[src/rtl/act_pkg.sv]
// Shared constants for the activation-engine arbiter: default widths and latencies,
// engine mode encoding and arbiter state encoding.
package act_pkg;

  localparam int ACT_DW        = 16;
  localparam int ACT_TAG_W     = 4;
  localparam int ACT_LAT_E     = 13;
  localparam int ACT_LAT_S     = 15;
  localparam int ACT_MAX_BURST = 4;

  localparam logic MODE_EXP = 1'b0;
  localparam logic MODE_SP  = 1'b1;

  localparam logic [1:0] ST_IDLE  = 2'd0;
  localparam logic [1:0] ST_OWN_S = 2'd1;
  localparam logic [1:0] ST_OWN_E = 2'd2;

endpackage

[src/rtl/act_tag_pipe.sv]
// Fixed-depth shift register of issue records; tap N holds the record issued N cycles ago.
module act_tag_pipe
  import act_pkg::*;
#(
  parameter int DEPTH = ACT_LAT_S,
  parameter int W     = ACT_TAG_W + 2,
  parameter int TAP_A = ACT_LAT_E,
  parameter int TAP_B = ACT_LAT_S
) (
  input  logic         clk,
  input  logic         rst,
  input  logic [W-1:0] d_i,
  output logic [W-1:0] tap_a_o,
  output logic [W-1:0] tap_b_o
);

  logic [DEPTH-1:0][W-1:0] stage_q;

  always_ff @(posedge clk) begin
    if (rst) begin
      stage_q <= '0;
    end else begin
      stage_q <= {stage_q[DEPTH-2:0], d_i};
    end
  end

  assign tap_a_o = stage_q[TAP_A-1];
  assign tap_b_o = stage_q[TAP_B-1];

endmodule

[src/rtl/act_engine_arb.sv]
// Arbitrates softplus/exp requesters onto one shared activation engine and
// routes the engine's fixed-latency results back to the right requester with its tag.
module act_engine_arb
  import act_pkg::*;
#(
  parameter int DW        = ACT_DW,
  parameter int TAG_W     = ACT_TAG_W,
  parameter int LAT_E     = ACT_LAT_E,
  parameter int LAT_S     = ACT_LAT_S,
  parameter int MAX_BURST = ACT_MAX_BURST
) (
  input  logic             clk,
  input  logic             rst,
  input  logic             en_i,
  input  logic             s_valid_i,
  output logic             s_ready_o,
  input  logic [DW-1:0]    s_x_i,
  input  logic [TAG_W-1:0] s_tag_i,
  input  logic             e_valid_i,
  output logic             e_ready_o,
  input  logic [DW-1:0]    e_x_i,
  input  logic [TAG_W-1:0] e_tag_i,
  output logic             eng_valid_o,
  output logic             eng_mode_o,
  output logic [DW-1:0]    eng_x_o,
  input  logic [DW-1:0]    eng_y_s_i,
  input  logic             eng_valid_s_i,
  input  logic [DW-1:0]    eng_y_e_i,
  input  logic             eng_valid_e_i,
  output logic             s_valid_o,
  output logic [DW-1:0]    s_y_o,
  output logic [TAG_W-1:0] s_tag_o,
  output logic             e_valid_o,
  output logic [DW-1:0]    e_y_o,
  output logic [TAG_W-1:0] e_tag_o,
  output logic             busy_o,
  output logic [4:0]       inflight_o,
  output logic             err_o
);
  // state  | meaning
  // IDLE   | nothing granted last cycle
  // OWN_S  | softplus was granted last cycle; burst_q = its consecutive grants
  // OWN_E  | exp was granted last cycle; burst_q = its consecutive grants

  localparam int BW = $clog2(MAX_BURST + 1);
  localparam int GW = $clog2(LAT_S + 1);
  localparam int EW = TAG_W + 2;

  logic [1:0]       state_q, state_d;
  logic [BW-1:0]    burst_q, burst_d, burst_inc;
  logic             keep_owner, grant_s, grant_e;
  logic             eng_valid_q, eng_mode_q;
  logic [DW-1:0]    eng_x_q;
  logic [TAG_W-1:0] eng_tag_q;
  logic [4:0]       inflight_q, inflight_d;
  logic [GW-1:0]    guard_q;
  logic             err_q, err_now;
  logic [EW-1:0]    ent_e, ent_s;
  logic             e_hit, s_hit;

  assign keep_owner = burst_q < BW'(MAX_BURST);
  assign burst_inc  = keep_owner ? burst_q + BW'(1) : burst_q;

  always_comb begin
    grant_s = 1'b0;
    grant_e = 1'b0;
    if (!rst && en_i) begin
      if (s_valid_i && !e_valid_i) begin
        grant_s = 1'b1;
      end else if (e_valid_i && !s_valid_i) begin
        grant_e = 1'b1;
      end else if (s_valid_i && e_valid_i) begin
        case (state_q)
          ST_OWN_S: begin grant_s = keep_owner;  grant_e = !keep_owner; end
          ST_OWN_E: begin grant_e = keep_owner;  grant_s = !keep_owner; end
          default:  grant_s = 1'b1;
        endcase
      end
    end
  end

  always_comb begin
    state_d = ST_IDLE;
    burst_d = '0;
    if (grant_s) begin
      state_d = ST_OWN_S;
      burst_d = (state_q == ST_OWN_S) ? burst_inc : BW'(1);
    end else if (grant_e) begin
      state_d = ST_OWN_E;
      burst_d = (state_q == ST_OWN_E) ? burst_inc : BW'(1);
    end
  end

  act_tag_pipe #(
    .DEPTH(LAT_S),
    .W    (EW),
    .TAP_A(LAT_E),
    .TAP_B(LAT_S)
  ) u_tag_pipe (
    .clk    (clk),
    .rst    (rst),
    .d_i    ({eng_valid_q, eng_mode_q, eng_tag_q}),
    .tap_a_o(ent_e),
    .tap_b_o(ent_s)
  );

  assign e_hit = ent_e[EW-1] && (ent_e[TAG_W] == MODE_EXP);
  assign s_hit = ent_s[EW-1] && (ent_s[TAG_W] == MODE_SP);

  assign e_valid_o = !rst && eng_valid_e_i && e_hit;
  assign e_y_o     = e_valid_o ? eng_y_e_i : '0;
  assign e_tag_o   = e_valid_o ? ent_e[TAG_W-1:0] : '0;
  assign s_valid_o = !rst && eng_valid_s_i && s_hit;
  assign s_y_o     = s_valid_o ? eng_y_s_i : '0;
  assign s_tag_o   = s_valid_o ? ent_s[TAG_W-1:0] : '0;

  // Stray results are tolerated while guard_q runs: they belong to ops discarded by reset.
  assign err_now = (eng_valid_e_i && !e_hit && (guard_q == '0))
                 || (eng_valid_s_i && !s_hit && (guard_q == '0))
                 || (e_hit && !eng_valid_e_i)
                 || (s_hit && !eng_valid_s_i);

  assign inflight_d = inflight_q + {4'd0, eng_valid_q} - {4'd0, s_valid_o} - {4'd0, e_valid_o};

  always_ff @(posedge clk) begin
    if (rst) begin
      state_q     <= ST_IDLE;
      burst_q     <= '0;
      eng_valid_q <= 1'b0;
      eng_mode_q  <= MODE_EXP;
      eng_x_q     <= '0;
      eng_tag_q   <= '0;
      inflight_q  <= '0;
      guard_q     <= GW'(LAT_S);
      err_q       <= 1'b0;
    end else begin
      state_q     <= state_d;
      burst_q     <= burst_d;
      eng_valid_q <= grant_s || grant_e;
      eng_mode_q  <= grant_s ? MODE_SP : MODE_EXP;
      eng_x_q     <= grant_s ? s_x_i : (grant_e ? e_x_i : '0);
      eng_tag_q   <= grant_s ? s_tag_i : (grant_e ? e_tag_i : '0);
      inflight_q  <= inflight_d;
      if (guard_q != '0) begin
        guard_q <= guard_q - GW'(1);
      end
      err_q <= err_q || err_now;
    end
  end

  assign s_ready_o   = grant_s;
  assign e_ready_o   = grant_e;
  assign eng_valid_o = eng_valid_q;
  assign eng_mode_o  = eng_mode_q;
  assign eng_x_o     = eng_x_q;
  assign inflight_o  = inflight_q;
  assign busy_o      = (inflight_q != '0) || eng_valid_q;
  assign err_o       = err_q;

endmodule

[config.mk]
export PLATFORM = asap7
export DESIGN_NAME = act_engine_arb
export DESIGN_NICKNAME = d
export VERILOG_FILES = /design/src/rtl/act_pkg.sv /design/src/rtl/act_tag_pipe.sv /design/src/rtl/act_engine_arb.sv
export SDC_FILE = /design/constraint.sdc
export NUM_CORES = 1
export LEC_CHECK = 0
export BUFFER_PORTS_ARGS = -buffer_cell BUFx2_ASAP7_75t_R
export CAP_MARGIN = 20
export CORE_MARGIN = 3
export CORE_UTILIZATION = 30
export CORNER = TC
export DETAILED_ROUTE_END_ITERATION = 10
export GPL_TIMING_DRIVEN = 0
export SLEW_MARGIN = 25
export SYNTH_ARGS = -nofsm -noshare
export SYNTH_HDL_FRONTEND = slang
export SYNTH_SLANG_ARGS = --single-unit
[constraint.sdc]
# times in ps, capacitances in fF
create_clock -name clk -period 580 [get_ports clk]
set_input_delay 87 -clock clk [delete_from_list [all_inputs] [get_ports clk]]
set_output_delay 87 -clock clk [all_outputs]
set_load 5 [all_outputs]
== After elaboration in Yosys (flattened, before gate mapping) ==
Cells that the tools add are included.
Word-level totals
  bits in registers: 127
  input port bits: 79
  output and inout port bits: 69
  word-level logic and storage cells: 94
Operators by class
  $add $sub $neg: 5
  order comparisons: 1
  equal/unequal tests: 2
  muxes and demuxes: 26
  bitwise operators: 1
  reductions and logical operators: 34
Operators with widths (number)
  2-to-1 mux 16 bit: 4
  logical AND 1 bit: 16
  2-to-1 mux 4 bit: 4
  2-to-1 mux 3 bit: 5
  2-to-1 mux 1 bit: 10
  subtractor 5 x 1 -> 5 bit: 2
  zero test 1 bit: 8
  logical OR 1 bit: 6
  adder 5 x 1 -> 5 bit: 1
  nonzero test 5 bit: 1
  zero test 4 bit: 1
  one-hot mux 1 bit (2 select lines): 2
  nonzero test 4 bit: 1
  subtractor 4 x 1 -> 4 bit (second input constant): 1
  adder 3 x 1 -> 3 bit (second input constant): 1
  less-than comparator 3 bit (second input constant): 1
  equality test 2 x 1 -> 1 bit (second input constant): 1
  equality test 2 bit (second input constant): 1
  2-to-1 mux 2 bit: 1
  OR reduction 2 bit: 1
  inverter 1 bit: 1

== Longest topological paths before layout ==
Gate-level depths: netlist of run 1.
  depth after elaboration: 9
  mapped depth: 10
  depth with buffers taken out: 9

== Hierarchy ==
A second synthesis of run 1 with hierarchy kept.
Second synthesis, totals
  cell total of the unflattened synthesis: 445
  area, all modules: 68.920 µm²
By module, submodules not included
  act_tag_pipe: times used 1, cells an instance 215, area an instance 40.474 µm², sequential area each 26.244 µm²
  act_engine_arb: times used 1, cells an instance 230, area an instance 28.446 µm², sequential area each 10.498 µm²

== Worst setup path after synthesis of run 1 ==
No wires, ideal clock.
  path kind: input-to-reg
  from: input port rst
  to: register inflight_q[3] (netlist: inflight_o[3])
  setup time: 16.7 ps
  data arrival time: 409.9 ps
  required time: 563.3 ps
  slack: 153.4 ps
  cell stages on the path: 9
  cells stage by stage: BUFx6f -> OR4x1 -> BUFx6f -> FAx1 -> OR3x1 -> FAx1 -> XNOR2x2 -> XNOR2x2 -> AND2x2
On the way
  cells in the longest elaborated chain, start to end: 5
  elaborated cells between the ends (all ways): 7
  those cells by class: add/sub (2); reduce/logical (5)
Ends and longest elaborated chain
  from (decl): line act_engine_arb.sv:13  | input logic rst,
  zero test 1 bit: line act_engine_arb.sv:110, act_engine_arb.sv:113
  logical AND 1 bit (2 in series): line act_engine_arb.sv:113  | assign s_valid_o = !rst && eng_valid_s_i && s_hit;
  subtractor 5 x 1 -> 5 bit (2 in series): line act_engine_arb.sv:123  | assign inflight_d = inflight_q + {4'd0, eng_valid_q} - {4'd0, s_valid_o} - {4'd0, e_valid_o};
  to (signal assigned): line act_engine_arb.sv:143  | inflight_q <= inflight_d;
  to (decl): line act_engine_arb.sv:55  | logic [4:0] inflight_q, inflight_d;
Several ways; a longest one is shown, not always the timed one.
A chain may end at the register's enable or synchronous reset.

== Worst setup path in the final report of run 1 ==
  from: register u_tag_pipe.stage_q, in the netlist u_tag_pipe.tap_a_o[4]
  to: register inflight_q[3] (netlist: inflight_o[3])
On the way
  cells in the longest elaborated chain, start to end: 4
Ends and longest elaborated chain
  from (decl): line act_tag_pipe.sv:17  | logic [DEPTH-1:0][W-1:0] stage_q;
  from (signal assigned): line act_tag_pipe.sv:23  | stage_q <= {stage_q[DEPTH-2:0], d_i};
  inverter 1 bit: line act_engine_arb.sv:107  | assign e_hit = ent_e[EW-1] && (ent_e[TAG_W] == MODE_EXP);
  logical AND 1 bit: line act_engine_arb.sv:107
  logical AND 1 bit: line act_engine_arb.sv:110  | assign e_valid_o = !rst && eng_valid_e_i && e_hit;
  subtractor 5 x 1 -> 5 bit: line act_engine_arb.sv:123
Every way passes these cells.

==> impl_metrics.env, run 1 <==
export IMPL_ir_worst_vdd_uv=2253
export IMPL_cp_max_fo=6
export IMPL_critPathMaxStageDelay_ps=89
export IMPL_crit_required_ps=648
export IMPL_m4_usage_pct=5.621
export IMPL_r2r_end="inflight_o[3]$_SDFF_PP0_"
export IMPL_n_fill_cell=921
export IMPL_cts_buffers=17
export IMPL_busiest_layer="M2"
export IMPL_rsz0062_at_grt="no"
export IMPL_cts_repair_resized=0
export IMPL_syn_avg_cell_area_um2=0.1598
export IMPL_p_leak_nw=81.18
export IMPL_vias=3648
export IMPL_critical_path_endpoint="inflight_o[3]$_SDFF_PP0_"
export IMPL_start_util_pct=30.67
export IMPL_max_slew_margin_rel_pct=67.43
export IMPL_gp_congestion=0.5057
export IMPL_synth_xor_area_share_pct=2.012
export IMPL_cts_tree="done"
export IMPL_grt_pass1_vias=3711
export IMPL_fin_crit_sh_pct=70.28
export IMPL_synth_flop_cell="DFFHQNx1"
export IMPL_dieWidth_um=20.58
export IMPL_fin_setup_tns_ps=0
export IMPL_grt_pass1_wl_um=2023
export IMPL_synth_warnings=1
export IMPL_start_kind="flop"
export IMPL_holdBufCountCts=0
export IMPL_ant_nets=0
export IMPL_worstHoldPathType="input port to flop"
export IMPL_cts_num_sinks=126
export IMPL_synthAdderAreaFrac_pct=0.6403
export IMPL_syn2layout_area_growth_pct=31.76
export IMPL_fin_skew_ps=5.392
export IMPL_maxSlewViolCount=0
export IMPL_ioPinCount=148
export IMPL_crit_start="u_tag_pipe.tap_a_o[4]$_SDFF_PP0_"
export IMPL_syn_nets=480
export IMPL_synth_compound_area_share_pct=8.255
export IMPL_mappedNetlistArea_um2=63.76
export IMPL_drv_cap=0
export IMPL_drt_pass1_iterations=2
export IMPL_drc=0
export IMPL_synth_cell_types=33
export IMPL_io_buffer_count=146
export IMPL_crit_family="adder cells"
export IMPL_finish_utilization_pct=40.42
export IMPL_synth_simple_gate_area_share_pct=24.95
export IMPL_endpoint_kind="flop"
export IMPL_crit_chain="INVx1 > OR4x1 > BUFx6f > FAx1 > OR3x1 > FAx1 > XNOR2x2 > XNOR2x2 > AND2x2"
export IMPL_multiInputGateArea_um2=22.86
export IMPL_gr_total_overflow=0
export IMPL_synth_comb_area_leader="simple AND/OR/NAND/NOR gates"
export IMPL_synth_async_sr_flop_share_pct=0
export IMPL_synth_seq_cells=126
export IMPL_cp_depth=9
export IMPL_regArea_um2=36.74
export IMPL_clk_path_buf_depth=2
export IMPL_slowest_stage="FAx1"
export IMPL_status="complete, no violations"
export IMPL_critPathBufInv=2
export IMPL_cts_setup_buffers=0
export IMPL_h_tree_depth=4
export IMPL_m2_usage_pct=7.716
export IMPL_place_area_um2=77.49
export IMPL_worstMarginPinSlew_ps=104.2
export IMPL_synth_seq_area_share_pct=57.63
export IMPL_use_m3_pct=5.215
export IMPL_die_area_um2=423.5
export IMPL_grt_max_degree=17
export IMPL_grtUsageTotal_pct=3.827
export IMPL_critPathKind="flop to flop"
export IMPL_core_area_um2=207.9
export IMPL_syn_inst=399
export IMPL_r2r_setup_slack_ps=172
export IMPL_antenna_cells=0
export IMPL_setup_viol=0
export IMPL_hpwlAfterDp_um=1103
export IMPL_drt_wl_total_um=1315
export IMPL_drt_iter0_drc=43
export IMPL_viasPerCell=5.341
export IMPL_clk_latency_ps=83
export IMPL_finalCriticalPeriod_ps=407.6
export IMPL_row_count=53
export IMPL_cts_root_buf="BUFx4"
export IMPL_max_freq_mhz=2453
export IMPL_worst_r2r_path_depth=9
export IMPL_dp_cells=651
export IMPL_final_hold_violation_count=0
export IMPL_r2r_start="u_tag_pipe.tap_a_o[4]$_SDFF_PP0_"
export IMPL_fin_cells=683
export IMPL_nets=645
export IMPL_clk_pin_slew_ps=15
export IMPL_p_per_area_mw_per_mm2=7524
export IMPL_fp_dieH_um=20.58
export IMPL_cp_data_arrival_time_ps=476
export IMPL_routedWlPerCell_um=1.925
export IMPL_hold_path_startpoint="e_tag_i[1]"
export IMPL_final_area_um2=84.01
export IMPL_drive_above_1_share_pct=48.53
## per-layer routing
layer  routed length (um)  vias up
M7                      0        -
M6                      0        0
M5                     18        2
M4                    362       31
M3                    411      214
M2                    523     1824
M1                      -     1577
## power breakdown
group	total, mW	internal (mW)	switching, mW
Sequential	0.266	0.264	0.00256
Combinational	0.0349	0.0167	0.0181
Clock	0.331	0.222	0.109
## worst register-to-register path, stage delays in order (launching register included)
cell and delay [ps]:
DFFHQNx1 60, INVx1 16, OR4x1 40, BUFx6f 24, FAx1 89, OR3x1 50, FAx1 27, XNOR2x2 42
XNOR2x2 28, AND2x2 19
## worst min path at each step
stage                                        end  slack, ps  depth (start not counted)
2_1_floorplan   u_tag_pipe.tap_b_o[5]$_SDFF_PP0_         49                          1
3_3_place_gp    u_tag_pipe.stage_q[1]$_SDFF_PP0_         49                          1
3_5_place_dp   u_tag_pipe.stage_q[46]$_SDFF_PP0_         49                          1
4_1_cts                  eng_tag_q[1]$_SDFF_PP0_         21                          2
5_1_grt                  eng_tag_q[1]$_SDFF_PP0_         17                          2
6_report                 eng_tag_q[1]$_SDFF_PP0_         23                          2
## cells in the final DEF, fill, tap and decap left out, types with 2 or more instances in the layout
cell and n:
INVx3 9, OA31x2 4, AND3x1 5, BUFx12f 2
OA211x2 3, AND2x2 20, XOR2x2 3, BUFx2 156
AO21x1 4, NOR2x1 102, INVx5 2, OR3x1 4
OR4x1 4, OR2x2 2, AO22x2 19, OAI21x1 3
DFFHQNx1 126, OA21x2 2, FAx1 2, BUFx24 5
BUFx10 17, AND4x1 3, NAND2x1 2, INVx1 36
AND3x2 2, AND2x4 18, BUFx6f 6, AND5x1 2
XNOR2x2 5, BUFx4f 2
## synthesized netlist by cell type (3+ instances only)
cell | number | area [um^2]
AND2x2 | 20 | 1.750
AND2x4 | 18 | 2.624
AND3x1 | 5 | 0.4374
AND4x1 | 3 | 0.3062
AO21x1 | 4 | 0.3499
AO22x2 | 19 | 2.770
BUFx2 | 10 | 0.7290
BUFx6f | 6 | 0.8748
DFFHQNx1 | 126 | 36.74
INVx1 | 36 | 1.575
INVx3 | 3 | 0.2187
NOR2x1 | 102 | 8.923
OA211x2 | 3 | 0.3499
OA31x2 | 4 | 0.8748
OAI21x1 | 3 | 0.3499
OR3x1 | 4 | 0.3499
OR4x1 | 4 | 0.4082
XNOR2x2 | 5 | 0.8019
XOR2x2 | 3 | 0.4811
## registers in the layout, summed over array words and instances, names as in the netlist
signal / count
burst_q: 3
eng_tag_q: 4
eng_valid_o: 1
eng_x_o: 16
err_o: 1
guard_q: 4
inflight_o: 5
state_q: 2
u_tag_pipe.stage_q: 78
u_tag_pipe.tap_a_o: 6
u_tag_pipe.tap_b_o: 6
## cell type report
type / count / area share [%]
sequential: 126 / 43.73
multi-input combinational: 214 / 27.21
timing repair buffer: 146 / 12.67
clock buffer: 24 / 6.994
tap: 106 / 3.679
buffer: 19 / 2.673
inverter: 40 / 2.274
clock inverter: 8 / 0.7636
## per-stage QoR
| step | power [mW] | hold slack [ps] | setup slack (ps) |
|---|---|---|---|
| final | 0.6321 | 22.85 | 172.4 |
| after global routing | 0.6463 | 16.82 | 155.2 |
| after CTS | 0.6359 | 21.08 | 170.1 |
| after detailed placement | 0.3093 | 49.09 | 126.7 |
| after global placement | 0.3090 | 49.06 | 125.8 |
| after floorplan | 0.2946 | 48.71 | 153.4 |
## cells by family after synthesis
| kind of cell | count (synthesis) |
|---|---|
| XOR/XNOR | 8 |
| buffers and inverters | 59 |
| AO/OA/AOI/OAI | 38 |
| AND/OR/NAND/NOR | 166 |
| adder cells (fa/ha/maj) | 2 |
| flip-flops | 126 |
Note: power is estimated with default switching activity, not from simulation.
==> run 2, diff against run 1 <==
==> constraint.sdc (replaced) <==
# times in ps, capacitances in fF
create_clock -name clk -period 405 [get_ports clk]
set_input_delay 60.75 -clock clk [delete_from_list [all_inputs] [get_ports clk]]
set_output_delay 60.75 -clock clk [all_outputs]
set_load 5 [all_outputs]
==> impl_metrics.env, run 2 (synthesis gave the netlist of run 1 again) <==
export IMPL_p_leak_nw=84.90
export IMPL_crit_start="u_tag_pipe.tap_a_o[4]$_SDFF_PP0_"
export IMPL_fin_crit_sh_pct=94.11
export IMPL_gr_total_overflow=0
export IMPL_m2_usage_pct=7.923
export IMPL_drt_wl_total_um=1359
export IMPL_clk_pin_slew_ps=15
export IMPL_dieWidth_um=20.58
export IMPL_start_kind="flop"
export IMPL_crit_required_ps=473
export IMPL_nets=686
export IMPL_fin_cells=724
export IMPL_hold_path_startpoint="rst"
export IMPL_hpwlAfterDp_um=1103
export IMPL_cp_data_arrival_time_ps=449
export IMPL_finalCriticalPeriod_ps=381.1
export IMPL_endpoint_kind="flop"
export IMPL_max_freq_mhz=2624
export IMPL_r2r_start="u_tag_pipe.tap_a_o[4]$_SDFF_PP0_"
export IMPL_io_buffer_count=146
export IMPL_final_cell_mix="BUFx2 (196), DFFHQNx1 (126), NOR2x1 (102)"
export IMPL_final_area_um2=87.01
export IMPL_fin_setup_tns_ps=0
export IMPL_viasPerCell=5.271
export IMPL_dp_cells=651
export IMPL_drt_iter0_drc=49
export IMPL_drv_cap=0
export IMPL_row_count=53
export IMPL_grt_pass1_vias=3913
export IMPL_cts_buffers=17
export IMPL_regMostFlops="u_tag_pipe.stage_q"
export IMPL_ir_worst_vdd_uv=3260
export IMPL_largest_reg_flops=78
export IMPL_use_m3_pct=5.717
export IMPL_max_slew_margin_rel_pct=78.81
export IMPL_grt_max_degree=17
export IMPL_fin_skew_ps=5.525
export IMPL_drive_above_1_share_pct=51.94
export IMPL_cts_tree="done"
export IMPL_crit_family="XOR/XNOR gates"
export IMPL_ant_nets=0
export IMPL_maxSlewViolCount=0
export IMPL_worstMarginPinSlew_ps=67.82
export IMPL_status="complete, no violations"
export IMPL_cts_root_buf="BUFx4"
export IMPL_die_area_um2=423.5
export IMPL_final_hold_violation_count=0
export IMPL_slowest_stage="DFFHQNx1"
export IMPL_cts_num_sinks=126
export IMPL_critPathKind="flop to flop"
export IMPL_place_area_um2=77.49
export IMPL_drt_pass1_iterations=2
export IMPL_drc=0
export IMPL_critPathBufInv=2
export IMPL_busiest_layer="M2"
export IMPL_fp_dieH_um=20.58
export IMPL_vias=3816
export IMPL_total_power_mw=0.9115
export IMPL_crit_chain="INVx1 > OR4x1 > BUFx6f > FAx1 > XOR2x2 > OR3x1 > FAx1 > XNOR2x2 > XNOR2x2 > AND2x2"
export IMPL_cp_max_fo=6
export IMPL_antenna_cells=0
export IMPL_ioPinCount=148
export IMPL_setup_viol=0
export IMPL_gp_congestion=0.5057
export IMPL_holdWs_ps=4.445
export IMPL_critPathMaxStageDelay_ps=60
export IMPL_grtUsageTotal_pct=3.959
export IMPL_clk_latency_ps=83
export IMPL_worstHoldPathType="input port to flop"
export IMPL_core_area_um2=207.9
export IMPL_p_per_area_mw_per_mm2=10480
export IMPL_h_tree_depth=4
export IMPL_final_common_cell="BUFx2"
export IMPL_clk_path_buf_depth=2
export IMPL_grt_pass1_wl_um=2098
export IMPL_routedWlPerCell_um=1.877
export IMPL_start_util_pct=30.67
export IMPL_rsz0062_at_grt="no"
export IMPL_syn2layout_area_growth_pct=36.47
export IMPL_m4_usage_pct=5.485
run 2: power by group:
part	switching (mW)	internal (mW)	total, mW
clock	0.156	0.318	0.474
combinational	0.0276	0.0286	0.0563
sequential	0.00368	0.378	0.381
total	0.187	0.725	0.911
run 2: final timing paths:
| check | end | slack [ps] | cells after the start |
|---|---|---|---|
| worst max-delay path | inflight_o[3]$_SDFF_PP0_ | 24 | 10 |
| worst min-delay path | guard_q[3]$_SDFFE_PP1P_ | 4 | 3 |
| worst max register to register | inflight_o[3]$_SDFF_PP0_ | 24 | 10 |
| worst min register to register | u_tag_pipe.tap_a_o[0]$_SDFF_PP0_ | 45 | 1 |
run 2: routing by layer:
metal	routed length [um]	up-vias
M1	-	1659
M5	18	4
M3	450	214
M4	351	31
M6	0	0
M7	0	-
M2	538	1908
run 2: metrics by stage:
step	utilization, %	setup WS [ps]
6_report	41.86	23.86
5_1_grt	41.86	7.832
4_1_cts	41.86	21.92
3_5_place_dp	37.28	-22.01
3_3_place_gp	37.28	-22.99
2_1_floorplan	-	4.678
run 2: layout make-up:
cell class	count	area, um^2
Fill cell	920	120.9
Sequential cell	126	36.74
Multi-Input combinational cell	214	22.86
Timing Repair Buffer	187	13.65
Clock buffer	24	5.876
Tap cell	106	3.091
Buffer	19	2.245
Inverter	40	1.910
Clock inverter	8	0.6415
run 2: repair_timing:
action                                  CTS  global route
hold buffers                             40             0
setup buffers                             1             0
resized for setup                         0             0
hold endpoints to repair                 20             0
endpoints found under the setup margin    1             0
run 2: tightest hold or removal path, delay by kind of cell:
family                 cells  cell delay, ps
AO/OA/AOI/OAI              1               8
buffers and inverters      2              28
==> run 3, diff against run 2 <==
--- a/config.mk
+++ b/config.mk
@@ -12,6 +12,7 @@
 export CORNER = TC
 export DETAILED_ROUTE_END_ITERATION = 10
 export GPL_TIMING_DRIVEN = 0
+export RECOVER_POWER = 25
 export SLEW_MARGIN = 25
 export SYNTH_ARGS = -nofsm -noshare
 export SYNTH_HDL_FRONTEND = slang
==> impl_metrics.env, run 3 (synthesis gave the netlist of run 1 again) <==
export IMPL_largest_reg_flops=78
export IMPL_critPathKind="flop to flop"
export IMPL_row_count=53
export IMPL_finish_utilization_pct=41.82
export IMPL_fin_setup_tns_ps=0
export IMPL_ioPinCount=148
export IMPL_cts_num_sinks=126
export IMPL_max_freq_mhz=2624
export IMPL_multiInputGateArea_um2=22.85
export IMPL_vias=3816
export IMPL_h_tree_depth=4
export IMPL_ir_worst_vdd_uv=3260
export IMPL_cts_root_buf="BUFx4"
export IMPL_p_per_area_mw_per_mm2=10480
export IMPL_max_slew_margin_rel_pct=78.81
export IMPL_p_leak_nw=84.73
export IMPL_io_buffer_count=146
export IMPL_ant_nets=0
export IMPL_fin_crit_sh_pct=94.12
export IMPL_setup_viol=0
export IMPL_p_int_mw=0.7243
export IMPL_grtUsageTotal_pct=3.959
export IMPL_netSwitchingFraction_pct=20.51
export IMPL_finalCriticalPeriod_ps=381.2
export IMPL_rsz0062_at_grt="no"
export IMPL_gr_total_overflow=0
export IMPL_hpwlAfterDp_um=1103
export IMPL_seqPwrFrac_pct=41.8
export IMPL_worst_r2r_path_depth=10
export IMPL_fin_skew_ps=5.525
export IMPL_drt_pass1_iterations=2
export IMPL_final_common_cell="BUFx2"
export IMPL_antenna_cells=0
export IMPL_dieWidth_um=20.58
export IMPL_cp_max_fo=6
export IMPL_grt_pass1_wl_um=2098
export IMPL_grt_max_degree=17
export IMPL_viasPerCell=5.271
export IMPL_drv_cap=0
export IMPL_status="complete, no violations"
export IMPL_drt_wl_total_um=1359
export IMPL_fp_dieH_um=20.58
export IMPL_core_area_um2=207.9
export IMPL_power_frac_clock_pct=52.0
export IMPL_crit_required_ps=473
export IMPL_cts_tree="done"
export IMPL_p_comb_share_pct=6.1
export IMPL_setup_slack_ps=23.83
export IMPL_syn2layout_area_growth_pct=36.34
export IMPL_gp_congestion=0.5057
export IMPL_regMostFlops="u_tag_pipe.stage_q"
export IMPL_maxSlewViolCount=0
export IMPL_clk_pin_slew_ps=15
export IMPL_drc=0
export IMPL_drt_iter0_drc=49
export IMPL_cts_buffers=17
export IMPL_worstMarginPinSlew_ps=67.82
export IMPL_start_util_pct=30.67
export IMPL_clk_latency_ps=83
export IMPL_grt_pass1_vias=3913
export IMPL_worstHoldPathType="input port to flop"
export IMPL_die_area_um2=423.5
export IMPL_n_fill_cell=922
export IMPL_nets=686
export IMPL_power_switching_mw=0.1869
export IMPL_cp_data_arrival_time_ps=449
export IMPL_routedWlPerCell_um=1.877
export IMPL_regArea_um2=36.74
export IMPL_drive_above_1_share_pct=51.78
export IMPL_final_hold_violation_count=0
export IMPL_final_cell_mix="BUFx2 (197), DFFHQNx1 (126), NOR2x1 (102)"
export IMPL_detailedPlace_worstSlack_ps=-22.01
export IMPL_start_kind="flop"
export IMPL_endpoint_kind="flop"
export IMPL_holdPathStages=3
export IMPL_clk_path_buf_depth=2
[run 3: changes by cell type in the layout (fill, tap and decap cells not counted)]
| cell | change |
|---|---|
| BUFx2 | +1 |
| BUFx6f | -1 |
| AND3x1 | +1 |
| AND3x2 | -1 |
[run 3: repair_timing]
action                                  CTS  global route
setup buffers                             1             0
hold endpoints to repair                 20             0
endpoints found under the setup margin    1             0
hold buffers                             40             0
resized for setup                         0             0
[run 3: worst paths after layout]
| kind | start | endpoint | slack (ps) |
|---|---|---|---|
| max | u_tag_pipe.tap_a_o[4]$_SDFF_PP0_ | inflight_o[3]$_SDFF_PP0_ | 24 |
| min | s_tag_i[2] | eng_tag_q[2]$_SDFF_PP0_ | 16 |
| max reg2reg | u_tag_pipe.tap_a_o[4]$_SDFF_PP0_ | inflight_o[3]$_SDFF_PP0_ | 24 |
| min reg2reg | u_tag_pipe.stage_q[66]$_SDFF_PP0_ | u_tag_pipe.tap_a_o[0]$_SDFF_PP0_ | 45 |
[run 3: routing by layer]
layer  GRT usage (%)  up-vias  part of all wire [%]  wire length, um
M3             5.717      214                    33              450
M1                 -     1659                     -                -
M6                 0        0                     0                0
M7                 0        -                     0                0
M4             5.485       31                    26              351
M5            0.8320        4                   1.3               18
M2             7.923     1908                    40              538
[run 3: metrics by stage]
step	cells	area, um^2	total power, mW	hold WS (ps)
global route	724	86.93	0.9317	9.721
detailed placement	651	77.49	0.4429	49.09
finish	724	86.93	0.9112	15.65
global placement	651	77.49	0.4424	49.06
floorplan	399	63.76	0.4218	48.71
CTS	724	87.01	0.9165	2.188
[run 3: final cells by class]
type | instances | share of cell area (%)
timing repair buffer | 187 | 15.70
sequential | 126 | 42.27
inverter | 40 | 2.197
tap | 106 | 3.556
multi-input combinational | 214 | 26.28
buffer | 19 | 2.499
clock buffer | 24 | 6.759
clock inverter | 8 | 0.7380
[run 3: power by group through the flow]
| stage | clock [mW] | combinational, mW | sequential, mW |
|---|---|---|---|
| global route | 0.492 | 0.0589 | 0.381 |
| finish | 0.474 | 0.0560 | 0.381 |
| floorplan | 0 | 0.0299 | 0.392 |
| detailed placement | 0 | 0.0505 | 0.392 |
| CTS | 0.479 | 0.0566 | 0.381 |
| global placement | 0 | 0.0501 | 0.392 |
[run 3: critical path, cell delays in order, from the launching register on]
cell and delay, ps:
DFFHQNx1 60, INVx1 15, OR4x1 40, BUFx6f 24, FAx1 41, XOR2x2 37, OR3x1 34, FAx1 26
XNOR2x2 42, XNOR2x2 28, AND2x2 19
